This design was run with a modified .lib file in place of the original IHP SG13G2 PDK's. Gate delays, capacitances and power were changed (see the excerpt below), so these are not the results of the original IHP SG13G2. The PDK's .lef, .gds and wire RC files are unchanged.

## src/rtl/fifo_pkg.sv

```systemverilog
`default_nettype none
// ============================================================================
// Module      : fifo_pkg
// Description : Shared defaults, pointer type, depth check and error-flag
//               struct for the parametrised single-clock FIFO.
// Revision    : 1.0 - initial release
// ============================================================================
package fifo_pkg;

    localparam int DEFAULT_WIDTH = 24;
    localparam int DEFAULT_DEPTH = 32;
    localparam int AW            = $clog2(DEFAULT_DEPTH);

    // Pointer carries one extra wrap bit above the address bits.
    typedef logic [AW:0] ptr_t;

    typedef struct packed {
        logic overflow;
        logic underflow;
    } err_flags_t;

    function automatic bit is_pow2(input int value);
        return (value > 0) && ((value & (value - 1)) == 0);
    endfunction

endpackage
`default_nettype wire

```

## src/rtl/fifo_ram.sv

```systemverilog
`default_nettype none
// ============================================================================
// Module      : fifo_ram
// Description : DEPTH x WIDTH storage, one synchronous write port and one read
//               port; registered read by default, combinational read when
//               SYNC_FIFO_FWFT_EN is defined.
// Revision    : 1.0 - initial release
// ============================================================================
module fifo_ram #(
    parameter  int WIDTH = 24,
    parameter  int DEPTH = 32,
    localparam int AW    = $clog2(DEPTH)
) (
    input  logic             clock,
    input  logic             async_reset_n,
    input  logic             wr_en,
    input  logic [AW-1:0]    wr_addr,
    input  logic [WIDTH-1:0] wr_data,
    input  logic             rd_en,
    input  logic [AW-1:0]    rd_addr,
    output logic [WIDTH-1:0] rd_data
);

    logic [WIDTH-1:0] r_mem [DEPTH];

    // Storage is deliberately left without reset.
    always_ff @(posedge clock) begin
        if (wr_en) begin
            r_mem[wr_addr] <= wr_data;
        end
    end

`ifdef SYNC_FIFO_FWFT_EN
    assign rd_data = r_mem[rd_addr];

    logic w_unused_ok;
    assign w_unused_ok = &{1'b0, rd_en, async_reset_n};
`else
    logic [WIDTH-1:0] r_rd_data;

    always_ff @(posedge clock or negedge async_reset_n) begin
        if (!async_reset_n) begin
            r_rd_data <= '0;
        end else if (rd_en) begin
            r_rd_data <= r_mem[rd_addr];
        end
    end

    assign rd_data = r_rd_data;
`endif

endmodule
`default_nettype wire

```

## src/rtl/sync_fifo_param.sv

```systemverilog
`default_nettype none
// ============================================================================
// Module      : sync_fifo_param
// Description : Single-clock FIFO with power-of-two depth, threshold flags,
//               sticky overflow/underflow and synchronous flush.
//               Define SYNC_FIFO_FWFT_EN for first-word-fall-through reads.
// Revision    : 1.0 - initial release
// ============================================================================
module sync_fifo_param
    import fifo_pkg::*;
#(
    parameter int WIDTH    = DEFAULT_WIDTH,
    parameter int DEPTH    = DEFAULT_DEPTH,
    parameter int AF_LEVEL = DEPTH - 4,
    parameter int AE_LEVEL = 4
) (
    input  logic                       clock,
    input  logic                       async_reset_n,
    input  logic                       flush,
    input  logic                       write_enable,
    input  logic [WIDTH-1:0]           data_in,
    input  logic                       read_enable,
    output logic [WIDTH-1:0]           data_out,
    output logic                       FULL,
    output logic                       EMPTY,
    output logic                       almost_full,
    output logic                       almost_empty,
    output logic                       overflow,
    output logic                       underflow,
    output logic [$clog2(DEPTH):0]     read_pointer,
    output logic [$clog2(DEPTH):0]     write_pointer,
    output logic [$clog2(DEPTH):0]     used_words
);

    localparam int          AW          = $clog2(DEPTH);
    localparam logic [AW:0] c_af_level  = (AW+1)'(AF_LEVEL);
    localparam logic [AW:0] c_ae_level  = (AW+1)'(AE_LEVEL);
    localparam logic        c_af_reset  = (AF_LEVEL == 0);
    localparam logic [AW:0] c_full_diff = {1'b1, {AW{1'b0}}};

    if (!is_pow2(DEPTH) || (DEPTH < 4)) begin : g_depth_check
        $error("sync_fifo_param: DEPTH must be a power of two and at least 4");
    end

    logic [AW:0] r_wr_ptr;
    logic [AW:0] r_rd_ptr;
    logic [AW:0] r_used;
    logic        r_full;
    logic        r_empty;
    logic        r_af;
    logic        r_ae;
    err_flags_t  r_err;

    logic        w_wr_ok;
    logic        w_rd_ok;
    logic [AW:0] w_wr_ptr_nxt;
    logic [AW:0] w_rd_ptr_nxt;
    logic [AW:0] w_used_nxt;
    err_flags_t  w_err_nxt;

    // Acceptance uses the registered flags, so a simultaneous opposite
    // operation never rescues a write-while-full or read-while-empty.
    always_comb begin
        w_wr_ok      = write_enable && !r_full;
        w_rd_ok      = read_enable && !r_empty;
        w_wr_ptr_nxt = r_wr_ptr + (AW+1)'(w_wr_ok);
        w_rd_ptr_nxt = r_rd_ptr + (AW+1)'(w_rd_ok);
        w_used_nxt   = w_wr_ptr_nxt - w_rd_ptr_nxt;
        w_err_nxt    = r_err;
        if (write_enable && r_full) begin
            w_err_nxt.overflow = 1'b1;
        end
        if (read_enable && r_empty) begin
            w_err_nxt.underflow = 1'b1;
        end
    end

    always_ff @(posedge clock or negedge async_reset_n) begin
        if (!async_reset_n) begin
            r_wr_ptr <= '0;
            r_rd_ptr <= '0;
            r_used   <= '0;
            r_full   <= 1'b0;
            r_empty  <= 1'b1;
            r_af     <= c_af_reset;
            r_ae     <= 1'b1;
            r_err    <= '0;
        end else if (flush) begin
            r_wr_ptr <= '0;
            r_rd_ptr <= '0;
            r_used   <= '0;
            r_full   <= 1'b0;
            r_empty  <= 1'b1;
            r_af     <= c_af_reset;
            r_ae     <= 1'b1;
            r_err    <= '0;
        end else begin
            r_wr_ptr <= w_wr_ptr_nxt;
            r_rd_ptr <= w_rd_ptr_nxt;
            r_used   <= w_used_nxt;
            r_full   <= (w_wr_ptr_nxt ^ w_rd_ptr_nxt) == c_full_diff;
            r_empty  <= (w_wr_ptr_nxt == w_rd_ptr_nxt);
            r_af     <= (w_used_nxt >= c_af_level);
            r_ae     <= (w_used_nxt <= c_ae_level);
            r_err    <= w_err_nxt;
        end
    end

    // Flush blocks the array so the read register holds its last word.
    fifo_ram #(
        .WIDTH (WIDTH),
        .DEPTH (DEPTH)
    ) u_ram (
        .clock         (clock),
        .async_reset_n (async_reset_n),
        .wr_en         (w_wr_ok && !flush),
        .wr_addr       (r_wr_ptr[AW-1:0]),
        .wr_data       (data_in),
        .rd_en         (w_rd_ok && !flush),
        .rd_addr       (r_rd_ptr[AW-1:0]),
        .rd_data       (data_out)
    );

    assign FULL          = r_full;
    assign EMPTY         = r_empty;
    assign almost_full   = r_af;
    assign almost_empty  = r_ae;
    assign overflow      = r_err.overflow;
    assign underflow     = r_err.underflow;
    assign read_pointer  = r_rd_ptr;
    assign write_pointer = r_wr_ptr;
    assign used_words    = r_used;

endmodule
`default_nettype wire

```

## config.mk

```make
export PLATFORM = ihp-sg13g2
export DESIGN_NAME = sync_fifo_param
export DESIGN_NICKNAME = d
export VERILOG_FILES = /design/src/rtl/fifo_pkg.sv /design/src/rtl/fifo_ram.sv /design/src/rtl/sync_fifo_param.sv
export SDC_FILE = /design/constraint.sdc
export NUM_CORES = 1
export LEC_CHECK = 0
export ABC_AREA = 1
export BUFFER_PORTS_ARGS = -buffer_cell sg13g2_buf_4
export CAP_MARGIN = 20
export CORE_UTILIZATION = 60
export DETAILED_ROUTE_END_ITERATION = 6
export LIB_FILES = /design/modified/sg13g2_stdcell_typ_1p20V_25C.lib
export PLACE_DENSITY = 0.79
export SKIP_LAST_GASP = 1
export SLEW_MARGIN = 10
export SYNTH_ARGS = -nofsm -noshare
export SYNTH_HDL_FRONTEND = slang
export SYNTH_HIERARCHICAL = 1
export SYNTH_SLANG_ARGS = --single-unit
```

## constraint.sdc

```tcl
create_clock -name clock -period 2.02 [get_ports clock]
set_clock_uncertainty 0.1 [all_clocks]
set_input_delay 0.303 -clock clock [delete_from_list [all_inputs] [get_ports clock]]
set_output_delay 0.303 -clock clock [all_outputs]
set_load 0.05 [all_outputs]
```

## ihp-sg13g2_excerpts/config.mk

```make
# Excerpt of ihp-sg13g2/config.mk
# The design's config.mk overrides what is set with ?=.
export DONT_USE_CELLS += \
sg13g2_lgcp_1 \
sg13g2_sighold \
sg13g2_slgcp_1 \
sg13g2_dfrbp_2
export MIN_ROUTING_LAYER    ?= Metal2
export MAX_ROUTING_LAYER    ?= Metal5
```

## ihp-sg13g2_excerpts/tech.lef

```lef
# Excerpt of ihp-sg13g2/lef/sg13g2_tech.lef
LAYER Metal2
  TYPE ROUTING ;
  DIRECTION VERTICAL ;
  PITCH 0.48 ;
  WIDTH 0.20 ;
END Metal2
LAYER Metal3
  TYPE ROUTING ;
  DIRECTION HORIZONTAL ;
  PITCH 0.42 ;
  WIDTH 0.20 ;
END Metal3
LAYER Metal4
  TYPE ROUTING ;
  DIRECTION VERTICAL ;
  PITCH 0.48 ;
  WIDTH 0.20 ;
END Metal4
LAYER Metal5
  TYPE ROUTING ;
  DIRECTION HORIZONTAL ;
  PITCH 0.42 ;
  WIDTH 0.20 ;
END Metal5
# Excerpt of ihp-sg13g2/lef/sg13g2_stdcell.lef
SITE CoreSite
  CLASS CORE ;
  SIZE 0.48 BY 3.78 ;
END CoreSite
```

## ihp-sg13g2_excerpts/setRC.tcl

```tcl
# Excerpt of ihp-sg13g2/setRC.tcl
# kohm/um and pF/um, for estimates until the routed wires are extracted.
set_layer_rc -layer Metal2 -resistance 2.53519E-03 -capacitance 1.69121E-04
set_layer_rc -layer Metal3 -resistance 1.54329E-03 -capacitance 1.82832E-04
set_layer_rc -layer Metal4 -resistance 6.31424E-04 -capacitance 1.66454E-04
set_layer_rc -layer Metal5 -resistance 6.84051E-04 -capacitance 8.57431E-05
set_wire_rc -signal -resistance 2.07259E-03 -capacitance 1.73072E-04
set_wire_rc -clock -resistance 2.48603E-03 -capacitance 1.44812E-04
```

## ihp-sg13g2_excerpts/modified/cells.lib

```liberty
/* modified .lib (not the original values) */
/* An excerpt, not the whole library; the values are the modified ones that the flow read. Cells:
   for some kinds of gate, the type with the most total area after synthesis of run 1. It also
   covers part of the worst setup path after layout of run 1. Delay tables are given for some arcs
   of that path, cut to the rows and columns near its slews and loads. Of an arc's conditions, only
   those that set its delay on the path are kept. Further tables are examples, with their first few
   index points only. Everything else is left out. */
/* /design/modified/sg13g2_stdcell_typ_1p20V_25C.lib (modified) */
library (sg13g2_stdcell_typ_1p20V_25C) {
  delay_model : table_lookup;
  capacitive_load_unit (1,pf);
  leakage_power_unit : "1pW";
  time_unit : "1ns";
  voltage_unit : "1V";
  nom_voltage : 1.2;
  power_lut_template (POWER_7x7ds1) {
    variable_1 : input_transition_time;
    variable_2 : total_output_net_capacitance;
  }
  lu_table_template (TIMING_DELAY_7x7ds1) {
    variable_1 : input_net_transition;
    variable_2 : total_output_net_capacitance;
  }
  power_lut_template (passive_POWER_7x1ds1) {
    variable_1 : input_transition_time;
  }
  cell (sg13g2_a21oi_1) {
    area : 9.072;
    pin (Y) {
      direction : "output";
      function : "!((A1*A2)+B1)";
      timing () {
        related_pin : "B1";
        timing_sense : negative_unate;
        timing_type : combinational;
        when : "(A1 * !A2)";
        cell_rise (TIMING_DELAY_7x7ds1) {
          index_1 ("0.0186, 0.0966, 0.174");
          index_2 ("0.001, 0.0234");
          values ( \
            "0.0654927, 0.263265", \
            "0.105782, 0.315416", \
            "0.130333, 0.36515" \
          );
        }
      }
    }
    pin (A1) {
      direction : "input";
      capacitance : 0.00235086;
    }
    pin (A2) {
      direction : "input";
      capacitance : 0.0023786;
    }
    pin (B1) {
      direction : "input";
      capacitance : 0.00224507;
    }
  }
  cell (sg13g2_a21oi_2) {
    area : 14.5152;
    cell_leakage_power : 135.078;
    pin (Y) {
      direction : "output";
      function : "!((A1*A2)+B1)";
      internal_power () {
        related_pin : "B1";
        rise_power (POWER_7x7ds1) {
          index_1 ("0.0186, 0.0966");
          index_2 ("0.001, 0.0468, 0.078");
          values ( \
            "0.00297738, 0.00366235, 0.00360652", \
            "0.00296818, 0.00336608, 0.0033306" \
          );
        }
      }
    }
    pin (A1) {
      direction : "input";
      capacitance : 0.00453417;
    }
    pin (A2) {
      direction : "input";
      capacitance : 0.00474262;
    }
    pin (B1) {
      direction : "input";
      capacitance : 0.00439929;
    }
  }
  cell (sg13g2_and3_1) {
    area : 12.7008;
    cell_leakage_power : 105.597;
    pin (X) {
      direction : "output";
      function : "(A*B*C)";
      timing () {
        related_pin : "A";
        timing_sense : positive_unate;
        timing_type : combinational;
        cell_rise (TIMING_DELAY_7x7ds1) {
          index_1 ("0.0186, 0.0966");
          index_2 ("0.001, 0.0234, 0.039");
          values ( \
            "0.115972, 0.213505, 0.270218", \
            "0.156993, 0.255185, 0.312269" \
          );
        }
      }
    }
    pin (A) {
      direction : "input";
      capacitance : 0.00205393;
    }
    pin (B) {
      direction : "input";
      capacitance : 0.00203667;
    }
    pin (C) {
      direction : "input";
      capacitance : 0.00204321;
    }
  }
  cell (sg13g2_buf_16) {
    area : 45.36;
    cell_leakage_power : 664.987;
    pin (X) {
      direction : "output";
      function : "A";
    }
    pin (A) {
      direction : "input";
      capacitance : 0.0124464;
    }
  }
  cell (sg13g2_buf_2) {
    area : 9.072;
    pin (X) {
      direction : "output";
      function : "A";
      timing () {
        related_pin : "A";
        timing_sense : positive_unate;
        timing_type : combinational;
        cell_rise (TIMING_DELAY_7x7ds1) {
          index_1 ("0.0966, 0.174, 0.3294, 0.6408");
          index_2 ("0.001, 0.0468, 0.078");
          values ( \
            "0.122496, 0.215787, 0.273056", \
            "0.15423, 0.249462, 0.306819", \
            "0.200158, 0.300929, 0.357352", \
            "0.263227, 0.376951, 0.432782" \
          );
        }
      }
    }
    pin (A) {
      direction : "input";
      capacitance : 0.00191206;
    }
  }
  cell (sg13g2_dfrbpq_1) {
    area : 48.9888;
    cell_leakage_power : 255.258;
    pin (Q) {
      direction : "output";
      function : "IQ";
      timing () {
        related_pin : "CLK";
        timing_sense : non_unate;
        timing_type : rising_edge;
        cell_rise (TIMING_DELAY_7x7ds1) {
          index_1 ("0.0186, 0.0966");
          index_2 ("0.039, 0.0648, 0.108");
          values ( \
            "0.259575, 0.330007, 0.447158", \
            "0.297071, 0.367153, 0.484382" \
          );
        }
      }
    }
    pin (CLK) {
      direction : "input";
      capacitance : 0.00268659;
      internal_power () {
        rise_power (passive_POWER_7x1ds1) {
          index_1 ("0.0186, 0.0966, 0.174");
          values ( \
            "0.00718042, 0.00692933, 0.00694648" \
          );
        }
      }
    }
    pin (D) {
      direction : "input";
      capacitance : 0.00137703;
    }
    pin (RESET_B) {
      direction : "input";
      capacitance : 0.00493406;
    }
    ff (IQ,IQN) {
      clear : "RESET_B'";
      clocked_on : "CLK";
      next_state : "D";
    }
  }
  cell (sg13g2_inv_1) {
    area : 5.4432;
    cell_leakage_power : 42.2121;
    pin (Y) {
      direction : "output";
      function : "!(A)";
      timing () {
        related_pin : "A";
        timing_sense : negative_unate;
        timing_type : combinational;
        cell_rise (TIMING_DELAY_7x7ds1) {
          index_1 ("0.0186, 0.0966, 0.174");
          index_2 ("0.001, 0.0234");
          values ( \
            "0.0248833, 0.102725", \
            "0.0481984, 0.154129", \
            "0.0598458, 0.194846" \
          );
        }
      }
    }
    pin (A) {
      direction : "input";
      capacitance : 0.00286745;
    }
  }
  cell (sg13g2_nand2_1) {
    area : 7.2576;
    cell_leakage_power : 38.9979;
    pin (Y) {
      direction : "output";
      function : "!(A*B)";
    }
    pin (A) {
      direction : "input";
      capacitance : 0.00239532;
    }
    pin (B) {
      direction : "input";
      capacitance : 0.00247184;
    }
  }
  cell (sg13g2_nand3_1) {
    area : 9.072;
    pin (Y) {
      direction : "output";
      function : "!(A*B*C)";
      timing () {
        related_pin : "C";
        timing_sense : negative_unate;
        timing_type : combinational;
        cell_fall (TIMING_DELAY_7x7ds1) {
          index_1 ("0.174, 0.3294");
          index_2 ("0.0234, 0.039, 0.0648");
          values ( \
            "0.342751, 0.472434, 0.683797", \
            "0.404738, 0.541891, 0.757829" \
          );
        }
      }
    }
    pin (A) {
      direction : "input";
      capacitance : 0.00239021;
    }
    pin (B) {
      direction : "input";
      capacitance : 0.00249788;
    }
    pin (C) {
      direction : "input";
      capacitance : 0.00247271;
    }
  }
  cell (sg13g2_nor2_1) {
    area : 7.2576;
    cell_leakage_power : 79.6066;
    pin (Y) {
      direction : "output";
      function : "!(A+B)";
      timing () {
        related_pin : "B";
        timing_sense : negative_unate;
        timing_type : combinational;
        cell_fall (TIMING_DELAY_7x7ds1) {
          index_1 ("0.0966, 0.174, 0.3294");
          index_2 ("0.001, 0.0234");
          values ( \
            "0.0397408, 0.110199", \
            "0.0501801, 0.141824", \
            "0.0633597, 0.189114" \
          );
        }
      }
      internal_power () {
        related_pin : "B";
        rise_power (POWER_7x7ds1) {
          index_1 ("0.0186, 0.0966");
          index_2 ("0.001, 0.0234");
          values ( \
            "0.00120234, 0.00142722", \
            "0.00115744, 0.00129088" \
          );
        }
      }
    }
    pin (A) {
      direction : "input";
      capacitance : 0.00206766;
    }
    pin (B) {
      direction : "input";
      capacitance : 0.00198496;
    }
  }
  cell (sg13g2_nor2_2) {
    area : 10.8864;
    pin (Y) {
      direction : "output";
      function : "!(A+B)";
      timing () {
        related_pin : "B";
        timing_sense : negative_unate;
        timing_type : combinational;
        cell_rise (TIMING_DELAY_7x7ds1) {
          index_1 ("0.174, 0.3294, 0.6408");
          index_2 ("0.0234, 0.039, 0.0648");
          values ( \
            "0.148684, 0.195431, 0.266624", \
            "0.188597, 0.245352, 0.325929", \
            "0.245198, 0.31917, 0.420308" \
          );
        }
      }
    }
    pin (A) {
      direction : "input";
      capacitance : 0.00394626;
    }
    pin (B) {
      direction : "input";
      capacitance : 0.00381094;
    }
  }
  cell (sg13g2_o21ai_1) {
    area : 9.072;
    cell_leakage_power : 96.2464;
    pin (Y) {
      direction : "output";
      function : "!((A1+A2)*B1)";
      timing () {
        related_pin : "A1";
        timing_sense : negative_unate;
        timing_type : combinational;
        cell_rise (TIMING_DELAY_7x7ds1) {
          index_1 ("0.0186, 0.0966");
          index_2 ("0.001, 0.0234, 0.039");
          values ( \
            "0.0568153, 0.190083, 0.281336", \
            "0.0810461, 0.217627, 0.309121" \
          );
        }
      }
    }
    pin (A1) {
      direction : "input";
      capacitance : 0.00293325;
    }
    pin (A2) {
      direction : "input";
      capacitance : 0.00290632;
    }
    pin (B1) {
      direction : "input";
      capacitance : 0.00279238;
    }
  }
  cell (sg13g2_tiehi) {
    area : 7.2576;
    cell_leakage_power : 26.7104;
    pin (L_HI) {
      direction : "output";
      function : "1";
    }
  }
  cell (sg13g2_xnor2_1) {
    area : 14.5152;
    cell_leakage_power : 103.227;
    pin (Y) {
      direction : "output";
      function : "!(A^B)";
      timing () {
        related_pin : "A";
        timing_sense : non_unate;
        timing_type : combinational;
        cell_rise (TIMING_DELAY_7x7ds1) {
          index_1 ("0.0186, 0.0966");
          index_2 ("0.001, 0.0234, 0.039");
          values ( \
            "0.0467806, 0.160317, 0.237658", \
            "0.0704665, 0.187981, 0.265636" \
          );
        }
      }
    }
    pin (A) {
      direction : "input";
      capacitance : 0.00410391;
    }
    pin (B) {
      direction : "input";
      capacitance : 0.00371447;
    }
  }
}
```

Results with the modified .lib:
# == Word level (Yosys, flattened, before mapping) ==
# Memories as Yosys holds them, arrays and structs flattened. A register that Yosys moved wholly into a read port is not among the register bits.
# Cells that the tools add are included.
# totals
regBits,24
ram_bits,768
output_inout_bits,48
n_memories,1
# memory_table
name,words,word_bits,rd,rd_ports_with_merged_regs,write_ports,line,text
u_ram.r_mem,32,24,1,1,1,fifo_ram.sv:24,logic [WIDTH-1:0] r_mem [DEPTH];
# op_classes
add_sub_neg,3
n_lt_le_gt_ge,2
n_eq_ne,2
n_mux,12
bitwise_logic,1
n_reduce_logical,12
# op_table
op,count
two-way mux 6 bit,3
adder 6 x 1 -> 6 bit,2
two-way mux 1 bit,8
equality test 6 bit,1
equality test 6 bit (second input constant),1
greater-or-equal comparator 6 x 5 -> 1 bit (second input constant),1
<= comparator 6 x 3 -> 1 bit (second input constant),1
logical AND 1 bit,6
subtractor 6 bit,1
bitwise XOR 6 bit,1
zero test 1 bit,4
nonzero test 2 bit,2
two-way mux 2 bit,1

# == Depth between registers and ports, before layout ==
# Gate-level depths: netlist of run 1.
# logic_depth
word_depth,6
ltp_mapped,14
depth_no_buf,14

# == Modules after synthesis ==
# The synthesis of run 1 kept the hierarchy.
# by_module_without_submodules
mod,n_inst,cells_per_inst,area_per_inst_um2,seq_area_each_um2
fifo_ram,1,4601,80588.4,38799.1
sync_fifo_param,1,141,2275.3,1175.7

# == Worst setup path before layout of run 1 ==
# No wires, ideal clock.
# synth_timing
path_type,input port to flip-flop
start,in flush
end,mem u_ram.r_mem[26][10]
arrival_time_ns,1.555
required_ns,1.781
slack_ns,0.226
cell_stages,11
n_path_buf,7
cell_sequence,buf_1 > buf_1 > nor3_1 > buf_8 > nand3_1 > buf_4 > nor2_2 > buf_8 > buf_16 > buf_8 > a21oi_2
# synth_via
elab_chain_cells,4
# synth_rtl
item,line,text
"start, declared",sync_fifo_param.sv:19,"input logic flush,"
zero test 1 bit,sync_fifo_param.sv:116,".wr_en (w_wr_ok && !flush),"
logical AND 1 bit,sync_fifo_param.sv:116,
two-way mux 1 bit,fifo_ram.sv:28,if (wr_en) begin
two-way mux 1 bit (implied by the code),fifo_ram.sv:29,r_mem[wr_addr] <= wr_data;
"end, declared",fifo_ram.sv:24,
# Every way passes these cells.

# == Worst setup path after layout of run 1 ==
# layout_timing
start,reg r_wr_ptr[3] (netlist: write_pointer[3])
end,mem u_ram.r_mem[25][1]
# layout_lines
item,line,text
"start, declared",sync_fifo_param.sv:45,logic [AW:0] r_wr_ptr;
"start signal, assigned",sync_fifo_param.sv:98,r_wr_ptr <= w_wr_ptr_nxt;
# No word-level cell before the write port.

# == The excerpt's cells in the synthesized netlist of run 1 ==
# synth_cell_usage
cell_type,count,area_um2
dfrbpq_1,816,39974.9
nor2_1,1533,11125.9
a21oi_2,413,5994.8
buf_16,104,4717.4
a21oi_1,257,2331.5
o21ai_1,137,1242.9
nor2_2,94,1023.3
nand2_1,128,929.0
inv_1,145,789.3
buf_2,35,317.5
xnor2_1,12,174.2
nand3_1,9,81.6
and3_1,1,12.7
tiehi,1,7.3
other types (15),1057,14141.4
all cells,4742,82863.6

# == Cell delays on the worst setup path of the routed design of run 1 ==
# Extracted parasitics: loads include the wires, and delays are computed at the effective capacitance, not at the whole load.
# layout_launch
path_type,flip-flop to flip-flop
launch_clock_arrival_ns,0.4402
# layout_path_arcs
cell_type,pins,edge_in_out,input_wire_delay_ns,input_transition_ns,fanout,load_cap_pF,arc_delay_ns,out_arrival_ns
dfrbpq_1,CLK to Q,rise to rise,0.0000,0.0319,8,0.0630,0.3300,0.7702
nand3_1,C to Y,rise to fall,0.0028,0.2538,4,0.0289,0.4214,1.1944
nor2_2,B to Y,fall to rise,0.0004,0.3639,6,0.0641,0.3337,1.5285
buf_2,A to X,rise to rise,0.0008,0.2947,5,0.0405,0.2749,1.8042
buf_2,A to X,rise to rise,0.0014,0.1264,6,0.0320,0.1977,2.0033
nor2_1,B to Y,rise to fall,0.0010,0.1000,1,0.0055,0.0545,2.0588
a21oi_1,B1 to Y,fall to rise,0.0000,0.0353,1,0.0032,0.0941,2.1530
# layout_path_end
arrival_time_ns,2.1530
required_ns,2.2305
slack_ns,0.0775

Results with the modified .lib:
==> flow_summary.json, run 1 <==
{
  "status": "finished with violations",
  "violations": "max-fanout violations",
  "synth-seq-cells": 816,
  "wl_per_cell_um": 27.9,
  "drc_errors": 0,
  "critical_path_class": "flip-flop to flip-flop",
  "rr_endpoint": "u_ram/r_mem[25][1]$_DFFE_PP_",
  "grt_pass1_wl_mm": 255,
  "synth_warnings": 4,
  "finalCriticalPeriod_ns": 1.94,
  "p_per_area_mw_per_mm2": 322,
  "cts_buffers": 119,
  "final_hold_viol_count": 0,
  "routed_wl_mm": 168,
  "grt_max_degree": 17,
  "synthTopCellsByArea": "dfrbpq_1, nor2_1, a21oi_2, buf_16, buf_8",
  "hp-class": "input pin to flip-flop",
  "tap_cells": 0,
  "rsz0062_at_grt": "true",
  "start_kind": "flip-flop",
  "holdPathStages": 3,
  "peakVddDrop_mv": 8.72,
  "vias_per_cell": 5.92,
  "drv_slew": 0,
  "crit_required_ns": 2.23,
  "die_w_um": 407,
  "max_cap_viol_count": 0,
  "worst_pin_slew_ns": 0.463,
  "grt_pass1_vias": 35300,
  "cts_tree": "done",
  "slew_headroom": 0.816,
  "cts.sinks": 816,
  "rrSetupSlack_ns": 0.08,
  "fp.dieArea_mm2": 0.165,
  "setup_tns_ns": 0,
  "place_congestion": 0.487,
  "antenna_found_initial": 0,
  "fin_nets": 6043,
  "drv_fanout": 1,
  "period_share": 0.962,
  "clk_latency_ns": 0.45,
  "yosysMostFrequentCell": "nor2_1",
  "synth_top_area_cell": "dfrbpq_1",
  "synth_commonest_cells": "nor2_1, dfrbpq_1, nor3_1",
  "reg2reg_from": "write_pointer[3]$_DFF_PN0_",
  "grtUsageTotal": 0.130,
  "fmax_mhz": 515,
  "area_growth_pct": 9.52,
  "p_leak_nw": 1730,
  "drive_gt1_frac": 0.197,
  "critPathCaptureType": "flip-flop",
  "io_pins": 77,
  "min_to": "u_ram/r_mem[27][23]$_DFFE_PP_",
  "syn_area_mm2": 0.0829,
  "critical_path_arrival_ns": 2.15,
  "portBuffers": 76,
  "ys.flop_type": "dfrbpq_1",
  "vias": 35600,
  "core_area_mm2": 0.136,
  "start_util": 0.609,
  "clkSlewWorstSetupHoldPaths_ns": 0.03,
  "antenna_cells": 0,
  "reg2reg_depth": 6,
  "die_y_um": 407,
  "htreeDepth": 4,
  "hpwlAfterDp_mm": 128,
  "ys_seq_area_frac": 0.482,
  "cts_root_buffer": "buf_16",
  "syn-mean-instance-area_um2": 17.5,
  "synth.distinct_cells": 29,
  "synth_top_area_frac": 0.482,
  "syn_inst": 4742,
  "dpl_cell_area_mm2": 0.0845,
  "crit_fanout": 8,
  "hold_path_startpoint": "data_in[23]",
  "dr.pass1.iters": 5,
  "final_area_mm2": 0.0907,
  "drtIter0Drc": 2253,
  "final_util": 0.667,
  "setup_violations": 0,
  "fp-row-count": 97,
  "clockBufferDepth": 3,
  "ant_nets": 0,
  "grt-ovfl-total": 0,
  "total_power_mw": 29.2
}
==> how the worst max path moves through the flow <==
stage,from,to,slack [ns],cells after the start
detailed placement,write_enable,u_ram/r_mem[30][22]$_DFFE_PP_,-0.35,10
global route,read_pointer[2]$_DFF_PN0_,u_ram/rd_data[9]$_DFFE_PN0P_,-0.02,12
CTS,read_pointer[2]$_DFF_PN0_,u_ram/rd_data[9]$_DFFE_PN0P_,-0.08,12
global placement,write_enable,u_ram/r_mem[30][19]$_DFFE_PP_,-0.31,9
finish,write_pointer[3]$_DFF_PN0_,u_ram/r_mem[25][1]$_DFFE_PP_,0.08,6
floorplan,flush,u_ram/r_mem[26][10]$_DFFE_PP_,0.23,11
==> power by group <==
part,internal [mW],switching (mW)
clock,6.09,4.35
combinational,0.918,2.42
sequential,15.0,0.433
==> metrics by stage <==
stage	hold WS [ns]	std cells	setup WS (ns)
finish	0.0684	6022	0.0775
global route	0.0103	6022	-0.0191
CTS	0.000162	6020	-0.0760
detailed placement	0.185	5881	-0.348
global placement	0.180	5881	-0.311
floorplan	0.169	5509	0.226
==> critical path, stage by stage (launching register included) <==
cell and delay, ns:
dfrbpq_1 0.33, nand3_1 0.42, nor2_2 0.33, buf_2 0.27, buf_2 0.20, nor2_1 0.05, a21oi_1 0.09
==> cell usage in the layout, fill, tap and decap left out, drive strengths merged <==
| cell type | netlist | routed |
|---|---|---|
| nor2 | 1627 | 1627 |
| buf | 461 | 963 |
| dfrbpq | 816 | 816 |
| tiehi | 1 | 768 |
| a21oi | 670 | 670 |
| nor3 | 654 | 654 |
| inv | 161 | 161 |
| o21ai | 137 | 137 |
| nand2 | 130 | 130 |
| nor2b | 54 | 54 |
| xnor2 | 12 | 12 |
| dlygate4sd3 | 0 | 11 |
| nand3 | 9 | 9 |
| xor2 | 5 | 5 |
| nor4 | 4 | 4 |
| and3 | 1 | 1 |
==> cells by family (layout without fill, tap and decap cells) <==
family                    count (synthesis)  in the layout  synth area share
and+or+nand+nor                        2479           2479             0.255
buffers and inverters                   622           1135             0.144
other                                     1            768         0.0000876
DFF                                     816            816             0.482
AOI/OAI and AO/OA                       807            807             0.115
xor gates and xnor gates                 17             17           0.00298
==> sequential cells by signal (all words and copies together), names as in the netlist <==
signal         count
almost_empty       1
u_ram/r_mem      768
FULL               1
u_ram/rd_data     24
EMPTY              1
underflow          1
overflow           1
almost_full        1
write_pointer      6
used_words         6
read_pointer       6
==> layout make-up <==
class | count | area, um2
clock buffers | 129 | 5850
multi-input cells | 3303 | 31000
flip-flops and latches | 816 | 40000
inverters | 161 | 962
tie cells | 768 | 5570
fillers | 6531 | 45300
repair buffers | 845 | 7390
==> per-layer routing <==
metal   up-vias  wire [um]  global-route usage
Metal5        -        211            0.000165
Metal4       24       8180             0.00452
Metal3     1153      73700               0.206
Metal2    16600      85700               0.320
Metal1    17900          -                   -
==> repair_timing <==
| item | 4_1_cts | 5_1_grt |
|---|---|---|
| setup endpoints to repair | 194 | 113 |
| pin swaps | 0 | 3 |
| hold buffers | 10 | 1 |
| gates resized for setup | 2 | 33 |
| hold endpoints to repair | 36 | 1 |
| setup buffers | 0 | 1 |
(Power assumes the default switching activity.)
==> run 2: changes to the inputs <==
ABC_AREA = unset   (was 1)
PLACE_DENSITY = 0.8   (was 0.79)
Results with the modified .lib:
==> flow_summary.json, run 2 <==
{
  "portBuffers": 76,
  "grt_pass1_wl_mm": 210,
  "drc_errors": 0,
  "antenna_found_initial": 0,
  "crit_required_ns": 2.22,
  "synthTopCellsByArea": "dfrbpq_1, mux2_1, mux4_1, buf_8, a22oi_1",
  "start_util": 0.610,
  "grtUsageTotal": 0.130,
  "synth.distinct_cells": 39,
  "status": "finished with violations",
  "final_hold_viol_count": 0,
  "ys.flop_type": "dfrbpq_1",
  "dr.pass1.iters": 5,
  "wl_per_cell_um": 37.8,
  "antenna_cells": 0,
  "synth-seq-cells": 816,
  "clkSlewWorstSetupHoldPaths_ns": 0.03,
  "fin_nets": 3818,
  "dpl_cell_area_mm2": 0.0770,
  "htreeDepth": 4,
  "syn_area_mm2": 0.0699,
  "drive_gt1_frac": 0.146,
  "crit_fanout": 4,
  "synth_top_area_frac": 0.572,
  "critPathCaptureType": "flip-flop",
  "drv_fanout": 1,
  "whs_ns": 0.0520,
  "worst_pin_slew_ns": 0.412,
  "area_growth_pct": 20.1,
  "synth_top_area_cell": "dfrbpq_1",
  "hpwlAfterDp_mm": 109,
  "grt_pass1_vias": 25500,
  "fmax_mhz": 460,
  "routed_wl_mm": 143,
  "setup_violations": 10,
  "dp_slack_ns": -0.404,
  "clockBufferDepth": 3,
  "place_congestion": 0.490,
  "critical_path_arrival_ns": 2.38,
  "syn_inst": 2468,
  "violations": "max-fanout violations, negative setup slack",
  "synth_warnings": 4,
  "peakVddDrop_mv": 4.71,
  "vias": 24100,
  "die_y_um": 376,
  "final_area_mm2": 0.0840,
  "finalCriticalPeriod_ns": 2.17,
  "critical_path_class": "flip-flop to flip-flop",
  "start_kind": "flip-flop",
  "die_w_um": 376,
  "ys_seq_area_frac": 0.572,
  "grt_max_degree": 17,
  "slew_headroom": 0.836,
  "slowest_stage": "a221oi_1",
  "fp.dieArea_mm2": 0.142,
  "slowest_delay_ns": 0.25,
  "p_leak_nw": 1310,
  "cpLargestDelayFamily": "compound AO/OA/AOI/OAI gates",
  "cp_num_buf_inv": 4,
  "path_common_cell": "buf_2",
  "layout_common_cells": "dfrbpq_1, mux2_1, tiehi",
  "syn-mean-instance-area_um2": 28.3,
  "fin_ws_ns": -0.155,
  "drv_slew": 0,
  "rsz0062_at_grt": "true",
  "largest_reg_flops": 768,
  "max_cap_viol_count": 0,
  "cts_root_buffer": "buf_16",
  "core_area_mm2": 0.115,
  "fp-row-count": 89,
  "final_util": 0.732,
  "cts_tree": "done",
  "worstPathCellList": "buf_8, nand4_1, xor2_1, buf_2, buf_2, a21oi_2, a221oi_1, buf_2, o21ai_1, a221oi_1, nand4_1",
  "io_pins": 77,
  "grt-ovfl-total": 0,
  "clk_latency_ns": 0.45,
  "yosysMostFrequentCell": "dfrbpq_1",
  "p_per_area_mw_per_mm2": 344,
  "final_common_cell": "dfrbpq_1",
  "period_share": 1.08,
  "top_register": "u_ram/r_mem",
  "drtIter0Drc": 1365,
  "synth_commonest_cells": "dfrbpq_1, mux2_1, mux4_1",
  "vias_per_cell": 6.35,
  "cts.sinks": 816,
  "cts_buffers": 119,
  "hp-class": "input pin to flip-flop",
  "tap_cells": 0,
  "ant_nets": 0
}
==> run 2: changes by cell type after synthesis, sizes merged, moves of 84 or more <==
cell,before,now
a21oi,670,20
a22oi,0,84
buf,461,283
inv,161,22
mux2,0,798
mux4,0,193
nand2,130,22
nor2,1627,75
nor3,654,9
o21ai,137,11
==> run 2: cells by family after synthesis <==
logic type / after synthesis / synth area share
AO/OA/AOI/OAI: 124 / 0.0190
XOR/XNOR: 25 / 0.00519
buffers and inverters: 305 / 0.0649
flip-flops: 816 / 0.572
multiplexers: 991 / 0.312
other: 1 / 0.000104
AND/OR/NAND/NOR: 206 / 0.0264
==> run 2: final cells by class <==
cell class | instances | area [um2]
clock buffers | 129 | 5850
fillers | 4244 | 30700
inverters | 22 | 125
multi-input cells | 1346 | 25400
flip-flops and latches | 816 | 40000
tie cells | 768 | 5570
repair buffers | 716 | 6990
==> run 2: timing repair <==
action                     in CTS  in global routing
setup buffers                   7                 13
pin swaps                      11                 27
hold buffers                   19                  3
setup endpoints to repair     154                271
gates resized for setup        59                 74
gates cloned                    0                  0
hold endpoints to repair       54                  5
==> run 2: metrics by stage <==
stage	total power, mW	instances	setup TNS [ns]
final	28.9	3797	-0.757
after global routing	29.7	3797	-3.84
after CTS	28.8	3783	-0.670
after detailed placement	18.5	3629	-96.92
after global placement	18.4	3628	-58.47
after floorplan	17.5	3235	0
==> run 2: routing by layer <==
metal	wire length, um	global-route usage	vias up
Metal1	-	-	11800
Metal2	75600	0.318	11600
Metal3	62300	0.205	653
Metal4	5110	0.00554	23
Metal5	311	0.000576	-
==> run 2: worst paths after layout <==
| kind | start | end | slack (ns) | cells after the start |
|---|---|---|---|---|
| setup reg to reg | read_pointer[0]$_DFF_PN0_ | almost_empty$_DFF_PN1_ | -0.15 | 11 |
| hold reg to reg | overflow$_DFFE_PN0P_ | overflow$_DFFE_PN0P_ | 0.20 | 2 |
| min in group asynchronous | async_reset_n | u_ram/rd_data[13]$_DFFE_PN0P_ | 0.57 | 2 |
| max in group asynchronous | async_reset_n | read_pointer[4]$_DFF_PN0_ | 0.58 | 4 |
| hold / removal | data_in[23] | u_ram/r_mem[31][23]$_DFFE_PP_ | 0.05 | 2 |
| setup / recovery | read_pointer[0]$_DFF_PN0_ | almost_empty$_DFF_PN1_ | -0.15 | 11 |
==> run 2: report_power, final <==
part | switching, mW | total (mW) | internal, mW
Clock | 4.30 | 10.4 | 6.09
Combinational | 1.66 | 2.95 | 1.29
Sequential | 0.436 | 15.6 | 15.1
Total | 6.40 | 28.9 | 22.5
